--- config.mk ---
export PLATFORM = ihp-sg13g2
export DESIGN_NAME = control_pipe
export DESIGN_NICKNAME = d
export VERILOG_FILES = /design/src/rtl/control_pkg.sv /design/src/rtl/control_decode.sv /design/src/rtl/control_pipe.sv
export SDC_FILE = /design/constraint.sdc
export NUM_CORES = 1
export LEC_CHECK = 0
export ABC_AREA = 0
export BUFFER_PORTS_ARGS = -buffer_cell sg13g2_buf_2
export CORE_MARGIN = 24
export CORE_UTILIZATION = 49
export CTS_CLUSTER_SIZE = 5
export DETAILED_ROUTE_END_ITERATION = 7
export PLACE_DENSITY = 0.81
export SLEW_MARGIN = 20
export SYNTH_ARGS = -nofsm -noshare
export SYNTH_HDL_FRONTEND = slang
export SYNTH_SLANG_ARGS = --single-unit
--- constraint.sdc ---
create_clock -name clk -period 1.5 [get_ports clk]
set_input_delay 0.15 -clock clk [delete_from_list [all_inputs] [get_ports clk]]
set_output_delay 0.15 -clock clk [all_outputs]
set_load 0.01 [all_outputs]
--- src/rtl/control_pkg.sv ---
// Shared definitions for the pipelined RV32I control unit: opcodes, ULA
// operation classes and the per-stage control bundle.
package control_pkg;

    localparam int CTRL_RD_W = 5;
    localparam int CTRL_OP_W = 2;

    localparam logic [6:0] OP_R      = 7'b0110011;
    localparam logic [6:0] OP_I      = 7'b0010011;
    localparam logic [6:0] OP_LOAD   = 7'b0000011;
    localparam logic [6:0] OP_STORE  = 7'b0100011;
    localparam logic [6:0] OP_BRANCH = 7'b1100011;
    localparam logic [6:0] OP_LUI    = 7'b0110111;
    localparam logic [6:0] OP_AUIPC  = 7'b0010111;
    localparam logic [6:0] OP_JAL    = 7'b1101111;

    localparam logic [CTRL_OP_W-1:0] ULA_OP_ADD    = 2'b00;
    localparam logic [CTRL_OP_W-1:0] ULA_OP_BRANCH = 2'b01;
    localparam logic [CTRL_OP_W-1:0] ULA_OP_R      = 2'b10;
    localparam logic [CTRL_OP_W-1:0] ULA_OP_I      = 2'b11;

    typedef struct packed {
        logic                 mux_ula;
        logic [CTRL_OP_W-1:0] ula_op;
        logic                 branch;
        logic                 jump;
        logic                 mem_rd;
        logic                 mem_wr;
        logic                 reg_wr;
        logic                 mux_reg_wr;
        logic [CTRL_RD_W-1:0] rd;
    } ctrl_t;

    localparam ctrl_t CTRL_NOP = '0;

endpackage

--- src/rtl/control_decode.sv ---
// Combinational ID-stage decoder: instruction -> control bundle, source
// register usage flags and illegal-opcode detection.
module control_decode
    import control_pkg::*;
#(
    parameter int INSTR_W    = 32,
    parameter int REG_ADDR_W = 5
) (
    input  logic                  id_valid,
    input  logic [INSTR_W-1:0]    instruction,
    output ctrl_t                 ctrl,
    output logic                  use_rs1,
    output logic                  use_rs2,
    output logic [REG_ADDR_W-1:0] rs1,
    output logic [REG_ADDR_W-1:0] rs2,
    output logic                  illegal
);

    logic [6:0]            opcode;
    logic [REG_ADDR_W-1:0] rd_field;
    logic                  unused_bits;

    assign opcode      = instruction[6:0];
    assign rd_field    = instruction[11:7];
    assign rs1         = instruction[19:15];
    assign rs2         = instruction[24:20];
    assign unused_bits = ^{instruction[INSTR_W-1:25], instruction[14:12]};

    always_comb begin
        ctrl    = CTRL_NOP;
        use_rs1 = 1'b0;
        use_rs2 = 1'b0;
        illegal = 1'b0;
        if (id_valid) begin
            case (opcode)
                OP_R: begin
                    ctrl.ula_op     = ULA_OP_R;
                    ctrl.reg_wr     = 1'b1;
                    ctrl.mux_reg_wr = 1'b1;
                    ctrl.rd         = rd_field;
                    use_rs1         = 1'b1;
                    use_rs2         = 1'b1;
                end
                OP_I: begin
                    ctrl.mux_ula    = 1'b1;
                    ctrl.ula_op     = ULA_OP_I;
                    ctrl.reg_wr     = 1'b1;
                    ctrl.mux_reg_wr = 1'b1;
                    ctrl.rd         = rd_field;
                    use_rs1         = 1'b1;
                end
                OP_LOAD: begin
                    ctrl.mux_ula = 1'b1;
                    ctrl.ula_op  = ULA_OP_ADD;
                    ctrl.mem_rd  = 1'b1;
                    ctrl.reg_wr  = 1'b1;
                    ctrl.rd      = rd_field;
                    use_rs1      = 1'b1;
                end
                OP_STORE: begin
                    ctrl.mux_ula = 1'b1;
                    ctrl.ula_op  = ULA_OP_ADD;
                    ctrl.mem_wr  = 1'b1;
                    use_rs1      = 1'b1;
                    use_rs2      = 1'b1;
                end
                OP_BRANCH: begin
                    ctrl.ula_op = ULA_OP_BRANCH;
                    ctrl.branch = 1'b1;
                    use_rs1     = 1'b1;
                    use_rs2     = 1'b1;
                end
                OP_LUI, OP_AUIPC: begin
                    ctrl.mux_ula    = 1'b1;
                    ctrl.ula_op     = ULA_OP_ADD;
                    ctrl.reg_wr     = 1'b1;
                    ctrl.mux_reg_wr = 1'b1;
                    ctrl.rd         = rd_field;
                end
                OP_JAL: begin
                    ctrl.mux_ula    = 1'b1;
                    ctrl.ula_op     = ULA_OP_ADD;
                    ctrl.jump       = 1'b1;
                    ctrl.reg_wr     = 1'b1;
                    ctrl.mux_reg_wr = 1'b1;
                    ctrl.rd         = rd_field;
                end
                default: illegal = 1'b1;
            endcase
        end
        // Writes to x0 are architecturally discarded, so never request one.
        if (ctrl.rd == '0) ctrl.reg_wr = 1'b0;
    end

endmodule

--- src/rtl/control_pipe.sv ---
// Pipelined control unit: decodes ID, carries the bundle through EX/MEM/WB,
// stalls on load-use and zeroes the next EX bundle on a resolved branch/jump.
module control_pipe
    import control_pkg::*;
#(
    parameter int INSTR_W    = 32,
    parameter int REG_ADDR_W = 5,
    parameter int ULA_OP_W   = 2,
    parameter int HAZARD_EN  = 1
) (
    input  logic                  clk,
    input  logic                  rst_n,
    input  logic                  id_valid,
    input  logic [INSTR_W-1:0]    instruction,
    input  logic                  ex_flush,
    output logic                  id_stall,
    output logic                  ex_mux_ula,
    output logic [ULA_OP_W-1:0]   ex_ula_op,
    output logic                  ex_branch,
    output logic                  ex_jump,
    output logic [REG_ADDR_W-1:0] ex_rd,
    output logic                  mem_rd,
    output logic                  mem_wr,
    output logic [REG_ADDR_W-1:0] mem_rd_addr,
    output logic                  wb_reg_wr,
    output logic                  wb_mux_reg_wr,
    output logic [REG_ADDR_W-1:0] wb_rd,
    output logic                  illegal
);

    ctrl_t                 id_ctrl;
    ctrl_t                 ex_q;
    ctrl_t                 mem_q;
    ctrl_t                 wb_q;
    logic                  use_rs1;
    logic                  use_rs2;
    logic [REG_ADDR_W-1:0] rs1;
    logic [REG_ADDR_W-1:0] rs2;
    logic                  load_use;
    logic                  unused_fields;

    control_decode #(
        .INSTR_W    (INSTR_W),
        .REG_ADDR_W (REG_ADDR_W)
    ) u_decode (
        .id_valid    (id_valid),
        .instruction (instruction),
        .ctrl        (id_ctrl),
        .use_rs1     (use_rs1),
        .use_rs2     (use_rs2),
        .rs1         (rs1),
        .rs2         (rs2),
        .illegal     (illegal)
    );

    assign load_use = (HAZARD_EN != 0) && id_valid && ex_q.mem_rd && (ex_q.rd != '0)
                    && ((use_rs1 && (rs1 == ex_q.rd)) || (use_rs2 && (rs2 == ex_q.rd)));

    // A flush discards the ID instruction anyway, so holding fetch would be wrong.
    assign id_stall = load_use && !ex_flush;

    always_ff @(posedge clk) begin
        if (!rst_n) begin
            ex_q  <= CTRL_NOP;
            mem_q <= CTRL_NOP;
            wb_q  <= CTRL_NOP;
        end else begin
            ex_q  <= (ex_flush || load_use) ? CTRL_NOP : id_ctrl;
            mem_q <= ex_q;
            wb_q  <= mem_q;
        end
    end

    assign ex_mux_ula    = ex_q.mux_ula;
    assign ex_ula_op     = ex_q.ula_op;
    assign ex_branch     = ex_q.branch;
    assign ex_jump       = ex_q.jump;
    assign ex_rd         = ex_q.rd;
    assign mem_rd        = mem_q.mem_rd;
    assign mem_wr        = mem_q.mem_wr;
    assign mem_rd_addr   = mem_q.rd;
    assign wb_reg_wr     = wb_q.reg_wr;
    assign wb_mux_reg_wr = wb_q.mux_reg_wr;
    assign wb_rd         = wb_q.rd;

    // Each stage only consumes its own slice of the bundle.
    assign unused_fields = ^{ex_q, mem_q, wb_q};

endmodule

==> results of run 1 <==
[state kept, by name (all words and copies together), names as in the netlist]
register / flops
ex_ula_op: 2
mem_wr: 1
mem_rd: 1
mem_q: 2
ex_jump: 1
ex_rd: 5
ex_mux_ula: 1
ex_branch: 1
wb_mux_reg_wr: 1
mem_rd_addr: 5
wb_rd: 5
ex_q: 4
wb_reg_wr: 1
[layer usage]
| metal | vias to the layer above | part of all wire |
|---|---|---|
| Metal5 | - | 0 |
| Metal4 | 0 | 0.012 |
| Metal3 | 20 | 0.35 |
| Metal2 | 419 | 0.64 |
| Metal1 | 583 | - |
[layout make-up]
type                            instances  share of cell area
Sequential cell                        30               0.459
Multi-Input combinational cell         77               0.257
Timing Repair Buffer                   58               0.160
Tie cell                               30              0.0679
Clock buffer                            9              0.0407
Inverter                                7              0.0119
Clock inverter                          2             0.00339
[critical path: cells and delay by family, from the launching register on]
family | cells | cell delay [ps]
simple gates | 3 | 480
flops | 1 | 220
xor+xnor | 1 | 130
compound gates | 1 | 110
buf+inv | 1 | 80
[repair_timing]
action | 4_1_cts | 5_1_grt
resized for setup | 0 | 2
endpoints found under the hold margin | 0 | 0
endpoints found under the setup margin | 0 | 1
setup buffers | 0 | 1
[per-stage QoR]
step	setup WS, ps	instances
3_3_place_gp	310	201
3_5_place_dp	291	201
5_1_grt	-2.67	213
6_report	118	213
2_1_floorplan	304	162
4_1_cts	62.0	212
[cell usage in the layout (no fill, tap or decap), drive strengths merged, types with 3 or more instances in the layout]
| cell type | n |
|---|---|
| nor3 | 3 |
| nor2 | 3 |
| inv | 9 |
| nor4 | 16 |
| tiehi | 30 |
| buf | 67 |
| dfrbpq | 30 |
| nand2 | 5 |
| and2 | 21 |
| a21oi | 3 |
| nor2b | 5 |
| xor2 | 8 |
[cells by family after synthesis]
| logic type | Yosys count | synth area share |
|---|---|---|
| and+or+nand+nor | 60 | 0.245 |
| DFF | 30 | 0.590 |
| buffers and inverters | 25 | 0.0771 |
| xor gates and xnor gates | 10 | 0.0582 |
| AOI/OAI and AO/OA | 7 | 0.0276 |
| other | 1 | 0.00291 |
[worst paths after layout]
| check | to | slack (ps) | startpoint | depth (start not counted) |
|---|---|---|---|---|
| worst max-delay path | id_stall | 120 | ex_rd[0] | 6 |
| worst min-delay path | ex_ula_op[1] | 90 | instruction[6] | 2 |
| worst max register to register | ex_rd[4] | 270 | ex_rd[0] | 7 |
| worst min register to register | mem_q[6] | 260 | ex_q[6] | 1 |
[power by group]
| group | internal (W) | switching, W |
|---|---|---|
| combinational | 0.0000324 | 0.0000429 |
| clock | 0.000223 | 0.000183 |
| sequential | 0.00108 | 0.000000537 |
==> flow_metrics.py, run 1 <==
metrics = {
    "outcome": {
        "status": "complete, no violations",
    },
    "clocking": {
        "clkTransAtPathRegs_ps": 40,
        "htreeDepth": 3,
        "postCtsHoldBufs": 0,
        "clock_path_buffers": 2,
        "clock_sinks": 30,
        "root_buffer": "buf_4",
        "clock_latency_ps": 210,
        "cts_tree": "done",
        "cts_made_buffers": 9,
    },
    "placed_design": {
        "dpl_cell_area_mm2": 0.00306,
        "gp_congestion": 0.557,
        "dp_hpwl_um": 3970,
        "port-buffer-count": 51,
    },
    "sta": {
        "finalCritPeriodShare": 0.921,
        "fmaxAchievable_mhz": 724,
        "finalSetupViolations": 0,
        "slew_violations": 0,
        "timing.final.crit_period_ps": 1380,
        "worstMarginPinSlew_ps": 174,
        "clock_skew_ps": 3.21,
        "hold_ws_ps": 94.4,
        "setup_tns_ps": 0,
        "drv_fanout": 0,
        "relSlewSlack": 0.930,
        "hold_viol": 0,
    },
    "run": {
        "maxCapViolCount": 0,
    },
    "floorplanning": {
        "fp.dieW_um": 119,
        "core_mm2": 0.00483,
        "die_y_um": 119,
        "dieArea_mm2": 0.0142,
        "row_count": 18,
        "initial_core_util": 0.516,
        "tap-cell-count": 0,
        "io_pins": 62,
    },
    "layout": {
        "multiInputGateArea_um2": 824,
        "antennaDiodeCount": 0,
        "regArea_mm2": 0.00147,
        "finalInstanceArea_mm2": 0.00321,
        "nNetsFinal": 249,
        "final_layout_size_suffix_gt1_frac": 0.310,
        "final_util": 0.664,
        "syn_to_final_growth_pct": 28.7,
        "fill_cells": 256,
    },
    "synthesis": {
        "yosysUniqueCellTypes": 25,
        "synth_ff_type": "dfrbpq_1",
        "synthCells": 133,
        "netlist_area_mm2": 0.00249,
        "yosysWarningCount": 1,
        "ys_seq_area_frac": 0.590,
        "yosysTopAreaCell": "dfrbpq_1",
        "ys_top_cells_by_area": "dfrbpq_1 59%, and2_1 7.6%, nor4_1 5.7%, buf_1 4.7%, xor2_1 4.7%",
        "synth_seq_cells": 30,
        "yosys-top-cells-count": "30 x dfrbpq_1, 21 x and2_1, 16 x buf_1, 13 x nor4_1, 8 x xor2_1",
        "yosys.area.top_type_share": 0.590,
        "syn_area_per_cell_um2": 18.7,
        "yosysMostFrequentCell": "dfrbpq_1",
    },
    "drt": {
        "drc": 0,
        "routedWlPerCell_um": 22.8,
        "firstDrtPassIters": 4,
        "antenna_left": 0,
        "vias_per_cell": 4.80,
        "wl_metal4_um": 57,
        "drtIter0Drc": 65,
        "wl_metal3_um": 1710,
        "via_count": 1022,
        "finalWirelength_um": 4860,
        "wl_metal2_um": 3100,
    },
    "setup_path": {
        "cp_max_fo": 5,
        "worstPathRequired_ps": 1350,
        "worstSetupStartpointType": "register",
        "critPathKind": "reg -> out",
        "critPathMaxStageDelay_ps": 220,
        "crit_top_cell": "nor4_2",
        "path_cells": "xor2_1 > nor4_2 > a22oi_1 > nor4_2 > nor2b_2 > buf_2",
        "worst_ep_arrival_time_ps": 1230,
        "cp-end-kind": "output port",
        "cp_slowest_cell": "dfrbpq_1",
    },
    "pwr": {
        "ir_worst_vdd_mv": 3.69,
        "p_leak_nw": 116,
        "p_total_w": 0.00157,
        "p_per_area_mw_per_mm2": 488,
    },
    "global_route": {
        "grt_util_metal3": 0.0613,
        "grt_pass1_wl_um": 7420,
        "track_usage": 0.0499,
        "top_usage_layer": "Metal2",
        "overflow": 0,
        "use_metal4": 0,
        "grt_antenna_before_repair": 0,
        "grt_pass1_vias": 1081,
        "metal2_usage": 0.149,
        "grt_max_degree": 9,
    },
    "min_path": {
        "hold_class": "in -> reg",
    },
}
No activity file was read; power rests on OpenSTA's default activity.
==> inputs of run 2 (changes only) <==
--- a/config.mk
+++ b/config.mk
@@ -16,3 +16,4 @@
 export SYNTH_ARGS = -nofsm -noshare
 export SYNTH_HDL_FRONTEND = slang
 export SYNTH_SLANG_ARGS = --single-unit
+export TNS_END_PERCENT = 5
==> constraint.sdc (replaced) <==
create_clock -name clk -period 1.5 [get_ports clk]
set_input_delay 0.075 -clock clk [delete_from_list [all_inputs] [get_ports clk]]
set_output_delay 0.075 -clock clk [all_outputs]
set_load 0.01 [all_outputs]
==> flow_metrics.py, run 2 (same netlist as run 1, synthesis figures left out) <==
metrics = {
    "outcome": {
        "status": "complete, no violations",
    },
    "global_route": {
        "grt_pass1_vias": 1029,
        "grt_pass1_wl_um": 7100,
        "grt_antenna_before_repair": 0,
        "track_usage": 0.0485,
        "grt_max_degree": 9,
        "overflow": 0,
    },
    "clocking": {
        "htreeDepth": 3,
        "clkTransAtPathRegs_ps": 30,
        "cts_tree": "done",
        "clock_latency_ps": 210,
        "cts_resized": 0,
        "clock_path_buffers": 2,
        "root_buffer": "buf_4",
        "cts_made_buffers": 9,
        "clock_sinks": 30,
    },
    "setup_path": {
        "regToRegSetupSlack_ps": 260,
        "worst_ep_arrival_time_ps": 1300,
        "worstPathRequired_ps": 1420,
        "worstSetupStartpointType": "register",
        "cp-end-kind": "output port",
        "cp_max_fo": 5,
        "critPathKind": "reg -> out",
    },
    "drt": {
        "via_count": 1037,
        "drtIter0Drc": 54,
        "routedWlPerCell_um": 22.6,
        "wl_metal2_um": 3000,
        "finalWirelength_um": 4820,
        "antenna_left": 0,
        "wl_metal4_um": 152,
        "firstDrtPassIters": 4,
        "vias_per_cell": 4.87,
        "drc": 0,
        "wl_metal3_um": 1670,
        "top_layer_used": "Metal4",
    },
    "floorplanning": {
        "fp.dieW_um": 119,
        "tap-cell-count": 0,
        "io_pins": 62,
        "row_count": 18,
        "die_y_um": 119,
        "initial_core_util": 0.516,
        "core_mm2": 0.00483,
        "dieArea_mm2": 0.0142,
    },
    "layout": {
        "antennaDiodeCount": 0,
        "syn_to_final_growth_pct": 28.9,
        "layout_common_cells": "51 x buf_2, 30 x dfrbpq_1, 30 x tiehi, 21 x and2_1, 13 x nor4_1",
        "final_layout_size_suffix_gt1_frac": 0.300,
        "layout.cells.most_common": "buf_2",
        "nNetsFinal": 249,
    },
    "sta": {
        "timing.final.crit_period_ps": 1370,
        "finalSetupViolations": 0,
        "fmaxAchievable_mhz": 728,
        "drv_fanout": 0,
        "rsz0062_at_grt": "no",
        "setup_tns_ps": 0,
        "slew_violations": 0,
        "hold_viol": 0,
        "finalCritPeriodShare": 0.916,
        "worstMarginPinSlew_ps": 198,
        "relSlewSlack": 0.921,
        "hold_ws_ps": 22.6,
        "fin_ws_ps": 127,
        "clock_skew_ps": 4.56,
    },
    "pwr": {
        "ir_worst_vdd_mv": 2.74,
        "p_leak_nw": 118,
        "p_per_area_mw_per_mm2": 486,
    },
    "run": {
        "maxCapViolCount": 0,
    },
    "placed_design": {
        "pre_cts_slack_ps": 277,
        "dp_hpwl_um": 4030,
        "port-buffer-count": 51,
        "gp_congestion": 0.557,
    },
    "min_path": {
        "hold_class": "in -> reg",
    },
}
-- run 2: cell types whose count changed in the layout (fill, tap and decap cells not counted), sizes merged --
cell,delta
buf,-1
dlygate4sd3,+1
-- run 2: final cells by class --
| class | instances | area (um^2) |
|---|---|---|
| Fill cell | 235 | 1620 |
| Tie cell | 30 | 218 |
| Inverter | 7 | 38.1 |
| Clock inverter | 2 | 10.9 |
| Multi-Input combinational cell | 77 | 824 |
| Sequential cell | 30 | 1470 |
| Timing Repair Buffer | 58 | 523 |
| Clock buffer | 9 | 131 |
-- run 2: power by group --
group | switching (W) | internal [W]
registers | 0.000000517 | 0.00108
logic | 0.0000437 | 0.0000338
clock network | 0.000177 | 0.000223
-- run 2: stage by stage --
step / utilization / total power, W / std cells / cell area, um^2
2_1_floorplan: - / 0.00113 / 162 / 2700
3_3_place_gp: 0.632 / 0.00116 / 201 / 3060
3_5_place_dp: 0.632 / 0.00117 / 201 / 3060
4_1_cts: 0.665 / 0.00157 / 213 / 3210
5_1_grt: 0.665 / 0.00161 / 213 / 3210
6_report: 0.665 / 0.00156 / 213 / 3210
-- run 2: per-layer routing --
metal	vias to the layer above	global-route usage
Metal4	0	0.00200
Metal1	586	-
Metal3	39	0.0620
Metal5	-	0
Metal2	412	0.140
-- run 2: path summary, 6_finish.rpt --
path / end / start / cells after the start
setup / recovery: id_stall / ex_rd[0] / 6
hold / removal: ex_rd[1] / instruction[8] / 3
setup reg to reg: ex_rd[3] / ex_rd[0] / 6
hold reg to reg: mem_q[6] / ex_q[6] / 1
-- run 2: worst max-delay path, stage by stage, from the launching register on --
cell	delay (ps)
dfrbpq_1	220
xor2_1	130
nor4_2	170
a22oi_1	100
nor4_2	230
nor2b_2	160
buf_2	80
-- run 2: timing repair --
item | 4_1_cts | 5_1_grt
setup buffers | 0 | 0
hold endpoints to repair | 1 | 0
hold buffers | 1 | 0
endpoints found under the setup margin | 0 | 0
==> inputs of run 3 (changes only) <==
--- a/config.mk
+++ b/config.mk
@@ -8,10 +8,12 @@
 export ABC_AREA = 0
 export BUFFER_PORTS_ARGS = -buffer_cell sg13g2_buf_2
 export CORE_MARGIN = 24
-export CORE_UTILIZATION = 49
+export CORE_UTILIZATION = 50
+export CTS_BUF_LIST = sg13g2_buf_2
 export CTS_CLUSTER_SIZE = 5
 export DETAILED_ROUTE_END_ITERATION = 7
-export PLACE_DENSITY = 0.81
+export HOLD_SLACK_MARGIN = 0.06
+export PLACE_DENSITY = 0.83
 export SLEW_MARGIN = 20
 export SYNTH_ARGS = -nofsm -noshare
 export SYNTH_HDL_FRONTEND = slang
==> flow_metrics.py, run 3 (same netlist as run 1, synthesis figures left out) <==
metrics = {
    "outcome": {
        "status": "complete, no violations",
    },
    "floorplanning": {
        "die_y_um": 119,
        "io_pins": 62,
        "row_count": 18,
        "tap-cell-count": 0,
        "core_mm2": 0.00480,
        "dieArea_mm2": 0.0141,
        "initial_core_util": 0.519,
        "fp.dieW_um": 119,
    },
    "drt": {
        "finalWirelength_um": 4930,
        "drtIter0Drc": 84,
        "antenna_left": 0,
        "via_count": 1091,
        "routedWlPerCell_um": 22.0,
        "drc": 0,
        "firstDrtPassIters": 4,
        "vias_per_cell": 4.87,
    },
    "pwr": {
        "p_per_area_mw_per_mm2": 440,
        "combPwrFrac": 0.063,
        "p_sw_frac": 0.150,
        "pwr-share-clk": 0.201,
        "internal_power_w": 0.00125,
        "p_leak_nw": 110,
        "ir_worst_vdd_mv": 4.33,
        "switchingPower_w": 0.000221,
        "power.share.sequential": 0.736,
    },
    "clocking": {
        "root_buffer": "buf_2",
        "clock_latency_ps": 240,
        "clkTransAtPathRegs_ps": 60,
        "clock_path_buffers": 2,
        "cts_made_buffers": 9,
        "htreeDepth": 3,
        "cts_tree": "done",
        "clock_sinks": 30,
    },
    "setup_path": {
        "crit-reg2reg-launch": "ex_rd[1]",
        "worst-path-buf-inv": 1,
        "cp_slowest_cell": "dfrbpq_2",
        "critPathMaxStageDelay_ps": 220,
        "critPathKind": "reg -> out",
        "worstPathRequired_ps": 1420,
        "crit_start": "ex_rd[1]",
        "worstSetupStartpointType": "register",
        "crit_top_cell": "nor4_2",
        "worst_ep_arrival_time_ps": 1290,
        "cp_max_fo": 5,
        "path_cells": "xor2_1 > nor4_2 > a22oi_1 > nor4_2 > nor2b_2 > buf_2",
        "cp-end-kind": "output port",
        "crit_family": "simple AND/OR/NAND/NOR gates",
    },
    "sta": {
        "clock_skew_ps": 13.1,
        "finalSetupViolations": 0,
        "hold_viol": 0,
        "drv_fanout": 0,
        "worstMarginPinSlew_ps": 187,
        "slew_violations": 0,
        "timing.final.crit_period_ps": 1370,
        "relSlewSlack": 0.925,
        "rsz0062_at_grt": "no",
        "fmaxAchievable_mhz": 733,
        "setup_tns_ps": 0,
        "fin_ws_ps": 135,
        "finalCritPeriodShare": 0.910,
    },
    "global_route": {
        "track_usage": 0.0523,
        "grt_antenna_before_repair": 0,
        "overflow": 0,
        "grt_pass1_vias": 1101,
        "grt_max_degree": 9,
        "grt_pass1_wl_um": 7680,
    },
    "layout": {
        "syn_to_final_growth_pct": 33.6,
        "layout_common_cells": "60 x buf_2, 30 x tiehi, 27 x dfrbpq_1, 21 x and2_1, 13 x nor4_1",
        "final_layout_size_suffix_gt1_frac": 0.299,
        "regArea_mm2": 0.00148,
        "fill_cells": 240,
        "finalInstanceArea_mm2": 0.00333,
        "antennaDiodeCount": 0,
        "multiInputGateArea_um2": 824,
        "layout.cells.most_common": "buf_2",
        "nNetsFinal": 260,
    },
    "placed_design": {
        "port-buffer-count": 51,
        "pre_cts_slack_ps": 265,
        "dp_hpwl_um": 3950,
        "dpl_cell_area_mm2": 0.00306,
        "gp_congestion": 0.565,
    },
    "min_path": {
        "hold_class": "in -> reg",
        "worst_hold_startpoint": "instruction[6]",
    },
    "run": {
        "maxCapViolCount": 0,
    },
}
## run 3: worst reg2reg max path, stage by stage (launching register included)
cell      delay, ps
dfrbpq_2        220
xor2_1          120
nor4_2          180
a22oi_1         100
nor4_2          210
buf_1           120
buf_1           130
nor4_1           70
## run 3: per-layer routing
| metal | part of all wire | routed length, um | up-vias | GRT usage |
|---|---|---|---|---|
| Metal1 | - | - | 606 | - |
| Metal2 | 0.60 | 2980 | 447 | 0.148 |
| Metal5 | 0 | 0 | - | 0 |
| Metal4 | 0.033 | 161 | 0 | 0 |
| Metal3 | 0.36 | 1790 | 38 | 0.0707 |
## run 3: final cells by class
| class | instances | share of cell area |
|---|---|---|
| repair buffers | 69 | 0.205 |
| flip-flops and latches | 30 | 0.443 |
| tie cells | 30 | 0.0654 |
| clock inverters | 2 | 0.00327 |
| inverters | 7 | 0.0114 |
| multi-input cells | 77 | 0.247 |
| clock buffers | 9 | 0.0245 |
## run 3: power groups by stage
stage / sequential, W / clock [W] / combinational (W)
6_report: 0.00108 / 0.000296 / 0.0000921
3_5_place_dp: 0.00110 / 0 / 0.0000734
3_3_place_gp: 0.00110 / 0 / 0.0000698
5_1_grt: 0.00108 / 0.000345 / 0.000102
2_1_floorplan: 0.00110 / 0 / 0.0000385
4_1_cts: 0.00108 / 0.000308 / 0.0000896
## run 3: what timing repair did
item,CTS,global route
gates resized for setup,0,3
hold endpoints to repair,12,0
setup buffers,0,2
hold buffers,10,0
endpoints found under the setup margin,0,1
## run 3: final timing paths
path / end / slack, ps / cells past startpoint
setup reg to reg: ex_q[6] / 240 / 7
hold reg to reg: mem_q[6] / 260 / 1
setup / recovery: id_stall / 130 / 6
hold / removal: ex_jump / 80 / 3
## run 3: metrics by stage
stage | utilization | hold slack, ps | std cells | total power (W)
after floorplan | - | 165 | 162 | 0.00113
after global placement | 0.636 | 238 | 201 | 0.00116
after detailed placement | 0.636 | 238 | 201 | 0.00117
after CTS | 0.690 | 61.0 | 222 | 0.00148
after global routing | 0.694 | 65.1 | 224 | 0.00152
final | 0.694 | 76.6 | 224 | 0.00147
